--- src/rtl/uart_tx_arbiter_if.sv ---
// Requester-side and transmitter-side signals of the UART transmit arbiter.
// slave is the arbiter's view; master is the view of the requesters and transmitter.
interface uart_tx_arbiter_if #(
   parameter int unsigned NUM_REQ = 4,
   parameter int unsigned DATA_W  = 8
);
   localparam int unsigned ID_W = $clog2(NUM_REQ);

   logic [NUM_REQ-1:0]        req_valid;
   logic [NUM_REQ*DATA_W-1:0] req_data;
   logic [NUM_REQ-1:0]        req_last;
   logic [NUM_REQ-1:0]        req_ready;
   logic                      tx_start;
   logic [DATA_W-1:0]         tx_data;
   logic                      tx_busy;
   logic                      tx_done;
   logic                      grant_valid;
   logic [ID_W-1:0]           grant_id;
   logic                      err_timeout;

   modport slave (
      input  req_valid, req_data, req_last, tx_busy, tx_done,
      output req_ready, tx_start, tx_data, grant_valid, grant_id, err_timeout
   );

   modport master (
      output req_valid, req_data, req_last, tx_busy, tx_done,
      input  req_ready, tx_start, tx_data, grant_valid, grant_id, err_timeout
   );
endinterface

--- src/rtl/uart_tx_arbiter.sv ---
// Round-robin arbiter sharing one UART transmitter among NUM_REQ byte producers, with a done watchdog.
// Optional message lock (grant held until a req_last byte completes) is enabled by UART_ARB_LOCK_EN.
module uart_tx_arbiter #(
   parameter int unsigned NUM_REQ     = 4,
   parameter int unsigned DATA_W      = 8,
   parameter int unsigned TIMEOUT_CYC = 200000
) (
   input  logic              clk,
   input  logic              rst,
   uart_tx_arbiter_if.slave  bus
);
   localparam int unsigned     ID_W     = $clog2(NUM_REQ);
   localparam int unsigned     WD_W     = $clog2(TIMEOUT_CYC);
   localparam logic [WD_W-1:0] WD_LIMIT = WD_W'(TIMEOUT_CYC - 1);
   localparam logic [WD_W-1:0] WD_MAX   = '1;
   localparam logic [ID_W-1:0] PTR_RST  = ID_W'(NUM_REQ - 1);

   typedef enum logic [1:0] {
      IDLE      = 2'd0,
      LAUNCH    = 2'd1,
`ifdef UART_ARB_LOCK_EN
      HOLD      = 2'd3,
`endif
      WAIT_DONE = 2'd2
   } state_e;

   state_e            state_q, state_d;
   logic [ID_W-1:0]   last_ptr_q, last_ptr_d;
   logic              tx_start_q, tx_start_d;
   logic [DATA_W-1:0] tx_data_q, tx_data_d;
   logic              grant_valid_q, grant_valid_d;
   logic [ID_W-1:0]   grant_id_q, grant_id_d;
   logic              err_timeout_q, err_timeout_d;
   logic [WD_W-1:0]   wdog_q, wdog_d;
`ifdef UART_ARB_LOCK_EN
   logic              last_q, last_d;
`endif

   int unsigned       scan_idx;
   logic              win_found;
   logic [ID_W-1:0]   win_idx;
   logic [ID_W-1:0]   sel_id;
   logic [NUM_REQ-1:0] ready_c;
   logic              accept;
   logic [DATA_W-1:0] sel_data;
   logic              sel_last;
   logic              wd_expired;

   // Rotating-priority scan starting just after the previous owner
   always_comb begin
      win_found = 1'b0;
      win_idx   = '0;
      scan_idx  = 0;
      for (int unsigned k = 1; k <= NUM_REQ; k++) begin
         scan_idx = (32'(last_ptr_q) + k) % NUM_REQ;
         if (!win_found && bus.req_valid[ID_W'(scan_idx)]) begin
            win_found = 1'b1;
            win_idx   = ID_W'(scan_idx);
         end
      end
   end

   // One-hot accept; a locked owner is the only candidate while holding
   always_comb begin
      ready_c = '0;
      sel_id  = win_idx;
`ifdef UART_ARB_LOCK_EN
      if (state_q == HOLD) sel_id = grant_id_q;
`endif
      if (rst && !bus.tx_busy) begin
         if (state_q == IDLE && win_found) ready_c[win_idx] = 1'b1;
`ifdef UART_ARB_LOCK_EN
         else if (state_q == HOLD) ready_c[grant_id_q] = bus.req_valid[grant_id_q];
`endif
      end
   end

   always_comb begin
      sel_data = '0;
      sel_last = 1'b0;
      for (int unsigned i = 0; i < NUM_REQ; i++) begin
         if (sel_id == ID_W'(i)) begin
            sel_data = bus.req_data[i*DATA_W +: DATA_W];
            sel_last = bus.req_last[i];
         end
      end
   end

   assign accept     = |(ready_c & bus.req_valid);
   assign wd_expired = (wdog_q == WD_LIMIT);

   always_comb begin
      state_d       = state_q;
      last_ptr_d    = last_ptr_q;
      tx_start_d    = 1'b0;
      tx_data_d     = tx_data_q;
      grant_valid_d = grant_valid_q;
      grant_id_d    = grant_id_q;
      err_timeout_d = 1'b0;
      wdog_d        = wdog_q;
`ifdef UART_ARB_LOCK_EN
      last_d        = last_q;
`endif
      case (state_q)
         IDLE: begin
            if (accept) begin
               tx_data_d     = sel_data;
               grant_id_d    = sel_id;
               grant_valid_d = 1'b1;
               tx_start_d    = 1'b1;
               state_d       = LAUNCH;
`ifdef UART_ARB_LOCK_EN
               last_d        = sel_last;
`endif
            end
         end
         LAUNCH: begin
            wdog_d  = '0;
            state_d = WAIT_DONE;
         end
         WAIT_DONE: begin
            if (wdog_q != WD_MAX) wdog_d = wdog_q + WD_W'(1);
            // A done pulse on the expiry cycle still counts as success
            if (bus.tx_done) begin
               last_ptr_d = grant_id_q;
`ifdef UART_ARB_LOCK_EN
               if (last_q) begin
                  grant_valid_d = 1'b0;
                  state_d       = IDLE;
               end else begin
                  wdog_d  = '0;
                  state_d = HOLD;
               end
`else
               grant_valid_d = 1'b0;
               state_d       = IDLE;
`endif
            end else if (wd_expired) begin
               err_timeout_d = 1'b1;
               last_ptr_d    = grant_id_q;
               grant_valid_d = 1'b0;
               state_d       = IDLE;
            end
         end
`ifdef UART_ARB_LOCK_EN
         HOLD: begin
            if (wdog_q != WD_MAX) wdog_d = wdog_q + WD_W'(1);
            if (accept) begin
               tx_data_d  = sel_data;
               last_d     = sel_last;
               tx_start_d = 1'b1;
               state_d    = LAUNCH;
            end else if (wd_expired) begin
               err_timeout_d = 1'b1;
               grant_valid_d = 1'b0;
               state_d       = IDLE;
            end
         end
`endif
         default: state_d = IDLE;
      endcase
   end

   always_ff @(posedge clk or negedge rst) begin
      if (!rst) begin
         state_q       <= IDLE;
         last_ptr_q    <= PTR_RST;
         tx_start_q    <= 1'b0;
         tx_data_q     <= '0;
         grant_valid_q <= 1'b0;
         grant_id_q    <= '0;
         err_timeout_q <= 1'b0;
         wdog_q        <= '0;
`ifdef UART_ARB_LOCK_EN
         last_q        <= 1'b0;
`endif
      end else begin
         state_q       <= state_d;
         last_ptr_q    <= last_ptr_d;
         tx_start_q    <= tx_start_d;
         tx_data_q     <= tx_data_d;
         grant_valid_q <= grant_valid_d;
         grant_id_q    <= grant_id_d;
         err_timeout_q <= err_timeout_d;
         wdog_q        <= wdog_d;
`ifdef UART_ARB_LOCK_EN
         last_q        <= last_d;
`endif
      end
   end

   assign bus.req_ready   = ready_c;
   assign bus.tx_start    = tx_start_q;
   assign bus.tx_data     = tx_data_q;
   assign bus.grant_valid = grant_valid_q;
   assign bus.grant_id    = grant_id_q;
   assign bus.err_timeout = err_timeout_q;
endmodule

--- src/flat_wrapper.sv ---
// flat-port wrapper written by rule: the top's interface ports become plain ports
module uart_tx_arbiter_flat 
#(
   parameter int unsigned NUM_REQ     = 4,
   parameter int unsigned DATA_W      = 8,
   parameter int unsigned TIMEOUT_CYC = 200000
)
  (clk, rst, bus_req_valid, bus_req_data, bus_req_last, bus_tx_busy, bus_tx_done, bus_req_ready, bus_tx_start, bus_tx_data, bus_grant_valid, bus_grant_id, bus_err_timeout);
  uart_tx_arbiter_if #(.NUM_REQ(NUM_REQ), .DATA_W(DATA_W)) bus_i ();
  input  logic clk;
  input  logic rst;
  input wire logic [$bits(bus_i.req_valid)-1:0] bus_req_valid;
  input wire logic [$bits(bus_i.req_data)-1:0] bus_req_data;
  input wire logic [$bits(bus_i.req_last)-1:0] bus_req_last;
  input wire logic [$bits(bus_i.tx_busy)-1:0] bus_tx_busy;
  input wire logic [$bits(bus_i.tx_done)-1:0] bus_tx_done;
  output wire logic [$bits(bus_i.req_ready)-1:0] bus_req_ready;
  output wire logic [$bits(bus_i.tx_start)-1:0] bus_tx_start;
  output wire logic [$bits(bus_i.tx_data)-1:0] bus_tx_data;
  output wire logic [$bits(bus_i.grant_valid)-1:0] bus_grant_valid;
  output wire logic [$bits(bus_i.grant_id)-1:0] bus_grant_id;
  output wire logic [$bits(bus_i.err_timeout)-1:0] bus_err_timeout;
  assign bus_i.req_valid = bus_req_valid;
  assign bus_i.req_data = bus_req_data;
  assign bus_i.req_last = bus_req_last;
  assign bus_i.tx_busy = bus_tx_busy;
  assign bus_i.tx_done = bus_tx_done;
  assign bus_req_ready = bus_i.req_ready;
  assign bus_tx_start = bus_i.tx_start;
  assign bus_tx_data = bus_i.tx_data;
  assign bus_grant_valid = bus_i.grant_valid;
  assign bus_grant_id = bus_i.grant_id;
  assign bus_err_timeout = bus_i.err_timeout;
  uart_tx_arbiter #(.NUM_REQ(NUM_REQ), .DATA_W(DATA_W), .TIMEOUT_CYC(TIMEOUT_CYC)) u_core (.clk(clk), .rst(rst), .bus(bus_i));
endmodule
--- config.mk ---
export PLATFORM = asap7
export DESIGN_NAME = uart_tx_arbiter_flat
export DESIGN_NICKNAME = d
export VERILOG_FILES = /design/src/rtl/uart_tx_arbiter_if.sv /design/src/rtl/uart_tx_arbiter.sv /design/src/flat_wrapper.sv
export SDC_FILE = /design/constraint.sdc
export NUM_CORES = 1
export LEC_CHECK = 0
export BUFFER_PORTS_ARGS = -buffer_cell BUFx2_ASAP7_75t_R
export CAP_MARGIN = 5
export CORE_AREA = 1 1 10.3 7.7
export CORNER = TC
export CTS_CLUSTER_DIAMETER = 50
export CTS_CLUSTER_SIZE = 10
export DETAILED_ROUTE_END_ITERATION = 12
export DIE_AREA = 0 0 11.3 8.7
export PLACE_DENSITY = 0.8
export REMOVE_ABC_BUFFERS = 1
export SYNTH_ARGS = -nofsm -noshare
export SYNTH_HDL_FRONTEND = slang
export SYNTH_SLANG_ARGS = --single-unit
--- constraint.sdc ---
# times in ps, capacitances in fF
create_clock -name clk -period 410 [get_ports clk]
set_input_delay 123 -clock clk [delete_from_list [all_inputs] [get_ports clk]]
set_output_delay 123 -clock clk [all_outputs]
set_load 10 [all_outputs]
==> qor.txt, run 1 <==
failing checks: negative setup slack
IO buf count: 56
CTS root buffer: BUFx2
Rows: 24
CTS tree: done
# placed instances: 382
crit-path max FO: 5
P per Cell Area: 10450 nW/µm²
GR Util M2: 19.33%
antenna cell count: 0
sequential area share after synthesis: 42.03%
count leader, synth: AND2x2
syn avg cell area: 0.1355 µm²
# IOs: 61
grt M3 use: 14.74%
Slew Viols, Final: 0
fin crit share: 103.4%
Hold Slack: 56.92 ps
crit path cell chain: BUFx12f, OR2x2, OR3x1, AND5x2, BUFx3, AND3x1, BUFx6f
Yosys warning count: 1
Yosys reg bits: 35
GRT overflow: 0
M4 routed wirelength: 72 µm
Final Wtd Congestion: 0.5555
M2 WL: 241 µm
Leak Pwr: 32.86 nW
P&R area growth vs syn: 31.64%
share of layout cells above drive strength 1: 44.90%
area fraction of the dominant cell type after synthesis: 42.03%
DPL Wire Length: 497.4 µm
Setup Skew: 4.409 ps
Post-synth ARST share: 100.0%
routed vias/inst: 6.506
Util after Layout: 69.44%
Main synth FF type: DFFASRHQNx1
Clk Latency, worst-skew pair: 52 ps
DRT Pass-1 Iters: 4
crit path kind: input pin to output pin
Post-Syn Area: 31.57 µm²
area of the die: 98.31 µm²
WL final: 634 µm
synth cell count leaders: AND2x2 (36), DFFASRHQNx1 (35), INVx1 (28)
core footprint: 59.84 µm²
Pwr Total: 0.4341 mW
CP max stage cell: AND5x2
Final #Nets: 387
H-Tree Depth: 2
RSZ-0062 raised after global routing: yes
Die W: 11.30 µm
Slew @ Worst Pin: 107.7 ps
Hold Violations, Final: 0
DR iter-0 viols: 76
Sum Neg Setup Slack: -42.90 ps
Starting Density: 52.75%
Final ANT Viol Nets: 0
outcome: complete, but fails checks
Max-Cap Viols: 0
vias in the first global route: 2439
CTS Buffer Depth: 2
non-filler cells in the finished layout: 391
CTS clock-pin slew for the worst setup and hold paths: 31 ps
synth top area cells: DFFASRHQNx1 (42%), AND2x2 (10%), AO21x1 (6.1%)
global-route wire length before repair: 1.049 mm
Critical Path AT: 301 ps
fin crit period: 424.1 ps
cts bufs inserted: 5
Worst Path Required: 287 ps
Global Route Usage Sum: 8.334%
Sink Count: 35
worst setup margin: -14.08 ps
# fillers: 333
Worst setup EP type: output pin
area occupied by multi-input gates: 16.75 µm²
WP buf/inv: 3
Die H: 8.700 µm
CP max stage delay: 49 ps
Setup Viol. Count Final: 4
Top Usage Layer GRT: M2
Slew HR: 66.34%
CP Launch Type: input pin
crit-path leading delay family: simple AND/OR/NAND/NOR gates
largest net degree at the start of global routing: 37
via count: 2544
cells after synthesis: 233
drt wl/cell: 1.621 µm
HP Class: register to register
post-synth cell types: 31
peak supply drop: 2871 µV
WL M3: 282 µm
DRC: 0
Synth area leader: DFFASRHQNx1
f_max: 2358 MHz
register area: 13.27 µm²
M4 global-route usage: 3.137%
-- placed cells by master, fill, tap and decap left out, types with 2 or more instances in the layout --
cell type	synthesis	layout
TIEHIx1	1	35
BUFx12f	0	3
NAND2x1	9	9
BUFx6f	1	3
XOR2x2	4	4
AND5x1	3	2
AO221x1	8	8
AOI21x1	3	3
AO21x1	22	22
NOR2x1	11	11
DFFASRHQNx1	35	35
OA211x2	5	5
BUFx3	0	20
INVx1	28	27
OR5x1	2	2
AND2x4	2	5
BUFx2	5	55
AND2x2	36	33
OAI21x1	13	13
OR3x1	9	9
OA21x2	15	15
OR4x1	2	2
AND3x1	9	9
-- final cells by class --
type                            count  area share (%)
Tap cell                           48           3.368
Timing Repair Buffer               76           15.93
Sequential cell                    35           31.93
Tie cell                           35           3.684
Multi-Input combinational cell    162           40.32
Inverter                           28           2.982
Clock buffer                        7           1.789
-- per-layer routing --
metal	vias up	part of all wire (%)
M7	-	0
M1	985	-
M4	37	11
M2	1355	38
M6	0	0
M3	167	44
M5	0	6.0
-- power breakdown --
| part | internal, mW | switching (mW) |
|---|---|---|
| Sequential | 0.109 | 0.0213 |
| Clock | 0.0307 | 0.0325 |
| Combinational | 0.102 | 0.139 |
| Total | 0.242 | 0.192 |
-- state kept, by name, indices dropped and copies added (netlist names) --
signal / count
u_core.wdog_q: 18
u_core.bus.tx_data: 8
u_core.bus.grant_id: 2
u_core.last_ptr_q: 2
u_core.state_q: 2
u_core.bus.err_timeout: 1
u_core.bus.grant_valid: 1
u_core.bus.tx_start: 1
-- path summary, 6_finish.rpt --
check                                                   start                                  to  slack [ps]  depth (start not counted)
setup / recovery                             bus_req_valid[2]                    bus_req_ready[1]         -14                          7
hold / removal             u_core.bus.grant_valid$_DFFE_PN0P_  u_core.bus.grant_valid$_DFFE_PN0P_          57                          1
setup reg to reg                 u_core.wdog_q[1]$_DFFE_PN0P_       u_core.wdog_q[15]$_DFFE_PN0P_          63                          6
hold reg to reg            u_core.bus.grant_valid$_DFFE_PN0P_  u_core.bus.grant_valid$_DFFE_PN0P_          57                          1
max in group asynchronous                                 rst    u_core.last_ptr_q[0]$_DFFE_PN1P_         253                          2
min in group asynchronous                                 rst        u_core.wdog_q[0]$_DFFE_PN0P_         101                          2
-- logic make-up after synthesis --
kind of cell / synth area share, %
buffers and inverters: 5.866
flip-flops: 42.03
other: 0.1386
AND/OR/NAND/NOR: 26.00
XOR/XNOR: 2.032
AO/OA/AOI/OAI: 23.93
-- repair_timing --
item / CTS / global route
pin swaps: 4 / 0
gates resized for setup: 25 / 1
hold buffers: 0 / 0
endpoints found under the hold margin: 0 / 0
setup endpoints to repair: 4 / 4
setup buffers: 0 / 2
-- metrics by stage --
step                setup WS (ps)  area [µm²]
CTS                        -10.38       41.36
detailed placement         -33.24       39.48
global route               -16.17       41.55
finish                     -14.08       41.55
floorplan                  -39.87       32.43
global placement           -32.98       39.48
Note: power is estimated with default switching activity, not from simulation.
==> inputs of run 2 (changes only) <==
- ABC_AREA: unset -> 1
- CORE_AREA: 1 1 10.3 7.7 -> 1 1 11.4 8.5
- DIE_AREA: 0 0 11.3 8.7 -> 0 0 12.4 9.5
- PLACE_DENSITY: 0.8 -> 0.81
- REMOVE_ABC_BUFFERS: 1 -> unset
==> run 2 against run 1 <==
The run still ends with negative setup slack unresolved; global-route usage increased by 0.079 points; clock skew rose by 0.37 ps; flip-flop and latch count unchanged; critical path type is now register to output pin; highest routed layer unchanged.
==> qor.txt, run 2 <==
Slew HR: 66.32%
max reg flops: 18
via count: 3068
Clk Latency, worst-skew pair: 51 ps
Synth area leader: DFFASRHQNx1
Worst Path Required: 287 ps
register area: 13.27 µm²
Sw Ratio: 53.70%
Hold Slack: 56.15 ps
Post-synth ARST share: 100.0%
area occupied by multi-input gates: 24.95 µm²
WL M3: 364 µm
crit path kind: register to output pin
Final #Nets: 500
M2 WL: 291 µm
sequential area share after synthesis: 31.71%
IO buf count: 56
Worst setup EP type: output pin
CP Launch Type: register
count leader, synth: INVx1
core footprint: 75.58 µm²
Yosys warning count: 1
Setup Skew: 4.781 ps
HP Class: register to register
Clk network pwr share: 6.9%
DPL Wire Length: 606.4 µm
DRT Pass-1 Iters: 4
# IOs: 61
Yosys reg bits: 35
drt wl/cell: 1.485 µm
CTS root buffer: BUFx2
P&R area growth vs syn: 27.14%
peak supply drop: 6439 µV
Slew @ Worst Pin: 107.8 ps
routed vias/inst: 6.004
Main synth FF type: DFFASRHQNx1
crit-path max FO: 6
share of layout cells above drive strength 1: 36.11%
WL final: 759 µm
M4 routed wirelength: 86 µm
Hold Violations, Final: 0
Starting Density: 55.36%
GRT overflow: 0
Max-Cap Viols: 0
Slew Viols, Final: 0
synth cell count leaders: INVx1 (62), NOR2x1 (43), DFFASRHQNx1 (35)
Pint: 0.3998 mW
global-route wire length before repair: 1.288 mm
CTS clock-pin slew for the worst setup and hold paths: 32 ps
Sink Count: 35
fin crit share: 117.1%
Cell Area, Placed: 50.45 µm²
area fraction of the dominant cell type after synthesis: 31.71%
Global Route Usage Sum: 8.413%
post-synth cell types: 29
Die H: 9.500 µm
# fillers: 386
Seq pwr share: 14.9%
CTS tree: done
cts bufs inserted: 5
RSZ-0062 raised after global routing: yes
most frequent cells in the layout: INVx1 (59), BUFx2 (59), NOR2x1 (36), DFFASRHQNx1 (35), TIEHIx1 (35)
Critical Path AT: 357 ps
Post-Syn Area: 41.85 µm²
fin crit period: 479.9 ps
synth top area cells: DFFASRHQNx1 (32%), NOR2x1 (9.0%), OAI21x1 (7.5%)
Die W: 12.40 µm
cells after synthesis: 332
Final Wtd Congestion: 0.5206
largest net degree at the start of global routing: 36
Top reg by flops: u_core.wdog_q
outcome: complete, but fails checks
antenna cell count: 0
Logic pwr share: 78.2%
Rows: 27
Leak Pwr: 39.74 nW
f_max: 2084 MHz
Final Cell Area: 53.20 µm²
CTS Buffer Depth: 2
Final ANT Viol Nets: 0
area of the die: 117.8 µm²
Net Switching: 0.4637 mW
H-Tree Depth: 2
Setup Viol. Count Final: 4
DR iter-0 viols: 22
vias in the first global route: 2920
P per Cell Area: 16230 nW/µm²
worst setup margin: -69.92 ps
DRC: 0
syn avg cell area: 0.1260 µm²
failing checks: negative setup slack
-- run 2: cell count changes in the layout (fill, tap and decap cells not counted), moves of 8 or more --
cell / before / now
INVx1: 27 / 59
AND2x2: 33 / 6
NOR2x1: 11 / 36
NAND2x2: 0 / 17
NOR3x1: 0 / 16
BUFx3: 20 / 34
NAND2x1: 9 / 23
OAI21x1: 13 / 27
AO21x1: 22 / 9
NOR2x2: 0 / 13
NAND3x1: 0 / 11
AOI21x1: 3 / 13
AO221x1: 8 / 0
-- run 2: cell families (layout without fill, tap and decap cells) --
| group | after synthesis | count (layout) | share of synthesized area, % |
|---|---|---|---|
| AOI/OAI and AO/OA | 60 | 60 | 15.71 |
| xor gates and xnor gates | 6 | 6 | 2.334 |
| buffers and inverters | 77 | 168 | 10.94 |
| DFF | 35 | 35 | 31.71 |
| other | 1 | 35 | 0.1045 |
| and+or+nand+nor | 153 | 153 | 39.20 |
-- run 2: timing repair --
action                                  in CTS  in global routing
endpoints found under the setup margin       4                  4
hold buffers                                 0                  0
pin swaps                                   14                 10
endpoints found under the hold margin        0                  0
gates resized for setup                     22                  1
setup buffers                                9                  3
gates cloned                                 1                  0
-- run 2: metal layers --
layer  vias to the layer above  part of all wire, %  track usage, %
M7                           -                    0               0
M6                           0                    0               0
M5                           0                  2.2           1.848
M4                          28                   11           3.771
M3                         164                   48           16.35
M2                        1626                   38           19.07
M1                        1250                    -               -
-- run 2: stage by stage --
| step | power (mW) | worst slack, ps | utilization, % | setup TNS (ps) | instances |
|---|---|---|---|---|---|
| 5_1_grt | 0.8939 | -84.39 | 70.39 | -329.6 | 511 |
| 6_report | 0.8635 | -69.92 | 70.39 | -271.4 | 511 |
| 2_1_floorplan | 0.6585 | -34.14 | - | -105.0 | 366 |
| 4_1_cts | 0.8397 | -67.12 | 69.81 | -258.6 | 508 |
| 3_3_place_gp | 0.7228 | -67.84 | 66.74 | -330.2 | 490 |
| 3_5_place_dp | 0.7292 | -69.18 | 66.74 | -357.6 | 490 |
-- run 2: path summary, 6_finish.rpt --
kind / start / endpoint / slack, ps / cells after the start
max in group asynchronous: rst / u_core.last_ptr_q[0]$_DFFE_PN1P_ / 247 / 2
hold reg to reg: u_core.wdog_q[4]$_DFFE_PN0P_ / u_core.wdog_q[4]$_DFFE_PN0P_ / 56 / 1
setup / recovery: u_core.last_ptr_q[0]$_DFFE_PN1P_ / bus_req_ready[0] / -70 / 12
setup reg to reg: u_core.last_ptr_q[0]$_DFFE_PN1P_ / u_core.bus.tx_data[0]$_DFFE_PN0P_ / 32 / 13
hold / removal: u_core.wdog_q[4]$_DFFE_PN0P_ / u_core.wdog_q[4]$_DFFE_PN0P_ / 56 / 1
min in group asynchronous: rst / u_core.wdog_q[4]$_DFFE_PN0P_ / 99 / 2
-- run 2: worst max-delay path: stages, from the launching register on --
cell and delay [ps]:
DFFASRHQNx1 76, BUFx6f 31, INVx6 13, NAND2x2 10, AOI21x1 20, NOR2x2 27, INVx2 15, NOR2x2 17
AOI21x1 20, NAND2x2 18, BUFx6f 22, NOR2x2 10, BUFx6f 23
-- run 2: cell type report --
| type | count | share of cell area, % |
|---|---|---|
| well taps | 54 | 2.960 |
| multi-input cells | 219 | 46.89 |
| repair buffers | 96 | 15.46 |
| clock buffers | 8 | 1.343 |
| flip-flops and latches | 35 | 24.94 |
| tie cells | 35 | 2.878 |
| inverters | 64 | 5.536 |
-- run 2: power groups by stage --
| stage | sequential [mW] | clock [mW] | combinational (mW) |
|---|---|---|---|
| 6_report | 0.128 | 0.0598 | 0.675 |
| 5_1_grt | 0.130 | 0.0628 | 0.701 |
| 4_1_cts | 0.128 | 0.0601 | 0.651 |
| 3_5_place_dp | 0.130 | 0 | 0.599 |
| 3_3_place_gp | 0.130 | 0 | 0.593 |
| 2_1_floorplan | 0.129 | 0 | 0.529 |
==> inputs of run 3 (changes only) <==
- PLACE_DENSITY: 0.81 -> 0.83
==> run 3 against run 2 <==
Fmax down 0.14%; critical endpoint is now bus_req_ready[1]; combinational power down 4.1%; clock skew up 0.99 ps; first-iteration DRC count up 140%; the run still ends with negative setup slack unresolved; sequential power about the same; cell area down 0.69%; total power down 2.9%; clock power up 5.9%; critical path depth unchanged; core utilization down 0.48 points; wire length up 1.3%; largest cell class unchanged.
==> qor.txt, run 3 (same netlist as run 2, synthesis figures left out) <==
Clk Latency, worst-skew pair: 51 ps
DRT Pass-1 Iters: 4
Slew @ Worst Pin: 112.3 ps
RSZ-0062 raised after global routing: yes
Setup Viol. Count Final: 4
P&R area growth vs syn: 26.27%
Worst Path Required: 287 ps
Final ANT Viol Nets: 0
Slew HR: 64.90%
cts hold-fix bufs: 0
CTS tree: done
Die H: 9.500 µm
f_max: 2081 MHz
DR iter-0 viols: 53
H-Tree Depth: 2
worst setup margin: -70.60 ps
P per Cell Area: 15870 nW/µm²
DRC: 0
GRT overflow: 0
crit-path max FO: 6
IO buf count: 56
commonest non-fill, non-tap cell in the layout: INVx1
core footprint: 75.58 µm²
Worst setup EP type: output pin
Top reg by flops: u_core.wdog_q
Max-Cap Viols: 0
peak supply drop: 4987 µV
Final #Nets: 497
Critical Path AT: 358 ps
global-route wire length before repair: 1.321 mm
Global Route Usage Sum: 8.532%
CTS clock-pin slew for the worst setup and hold paths: 32 ps
area of the die: 117.8 µm²
vias in the first global route: 2997
DPL Wire Length: 621.7 µm
WL final: 769 µm
# fillers: 368
Leak Pwr: 39.29 nW
Setup Skew: 5.775 ps
outcome: complete, but fails checks
drt wl/cell: 1.514 µm
CP Launch Type: register
fin crit period: 480.6 ps
share of layout cells above drive strength 1: 35.68%
CTS root buffer: BUFx2
Hold Violations, Final: 0
Slew Viols, Final: 0
Final Wtd Congestion: 0.5343
Starting Density: 55.36%
CTS Buffer Depth: 2
max reg flops: 18
largest net degree at the start of global routing: 36
crit path kind: register to output pin
# IOs: 61
Rows: 27
via count: 3152
failing checks: negative setup slack
cts bufs inserted: 5
Sink Count: 35
antenna cell count: 0
Die W: 12.40 µm
fin crit share: 117.2%
Sum Neg Setup Slack: -274.6 ps
HP Class: register to register
Hold Slack: 57.52 ps
most frequent cells in the layout: INVx1 (59), BUFx2 (58), NOR2x1 (36), DFFASRHQNx1 (35), TIEHIx1 (35)
routed vias/inst: 6.205
run 3: final cells by class:
type / count / area, µm² / area share (%)
repair buffers: 93 / 7.786 / 14.74
tie cells: 35 / 1.531 / 2.897
well taps: 54 / 1.575 / 2.980
flip-flops and latches: 35 / 13.27 / 25.11
clock buffers: 8 / 0.7873 / 1.490
multi-input cells: 219 / 24.95 / 47.21
inverters: 64 / 2.945 / 5.574
run 3: where the power goes:
group	internal, mW	switching, mW	total (mW)
combinational	0.237	0.410	0.647
clock	0.0310	0.0323	0.0633
sequential	0.113	0.0158	0.128
total	0.381	0.458	0.839
run 3: metrics by stage:
| stage | area, µm² | util, % | setup slack, ps | std cells | total power [mW] |
|---|---|---|---|---|---|
| 2_1_floorplan | 44.13 | - | -34.14 | 366 | 0.6585 |
| 5_1_grt | 52.84 | 69.91 | -84.58 | 508 | 0.8695 |
| 3_3_place_gp | 50.53 | 66.86 | -67.44 | 491 | 0.7169 |
| 4_1_cts | 52.84 | 69.91 | -68.18 | 508 | 0.8390 |
| 6_report | 52.84 | 69.91 | -70.60 | 508 | 0.8387 |
| 3_5_place_dp | 50.53 | 66.86 | -71.83 | 491 | 0.7250 |
run 3: final timing paths:
kind | slack (ps) | startpoint | endpoint | cells after the start
worst max register to register | 17 | u_core.last_ptr_q[0]$_DFFE_PN1P_ | u_core.bus.tx_data[4]$_DFFE_PN0P_ | 14
max in group asynchronous | 246 | rst | u_core.last_ptr_q[0]$_DFFE_PN1P_ | 2
min in group asynchronous | 99 | rst | u_core.wdog_q[7]$_DFFE_PN0P_ | 2
worst min-delay path | 58 | u_core.wdog_q[4]$_DFFE_PN0P_ | u_core.wdog_q[4]$_DFFE_PN0P_ | 1
worst max-delay path | -71 | u_core.last_ptr_q[0]$_DFFE_PN1P_ | bus_req_ready[1] | 12
worst min register to register | 58 | u_core.wdog_q[4]$_DFFE_PN0P_ | u_core.wdog_q[4]$_DFFE_PN0P_ | 1
run 3: timing repair:
item,4_1_cts,5_1_grt
gates resized for setup,21,0
endpoints found under the hold margin,0,0
pin swaps,9,3
setup buffers,8,0
setup endpoints to repair,4,4
cloned,1,0
run 3: critical path, stage by stage (launching register included):
cell         delay (ps)
DFFASRHQNx1          77
BUFx6f               31
INVx6                13
NAND2x2              10
AOI21x1              20
NOR2x2               26
INVx2                15
NOR2x2               15
NOR2x1               19
NOR2x2               21
NAND2x2              18
NOR2x2               12
BUFx6f               24
run 3: routing by layer:
metal | vias up | track usage, % | wire length, µm
M1 | 1245 | - | -
M4 | 23 | 3.737 | 86
M6 | 0 | 0 | 0
M2 | 1718 | 19.92 | 297
M3 | 166 | 16.35 | 370
M7 | - | 0 | 0
M5 | 0 | 1.631 | 16
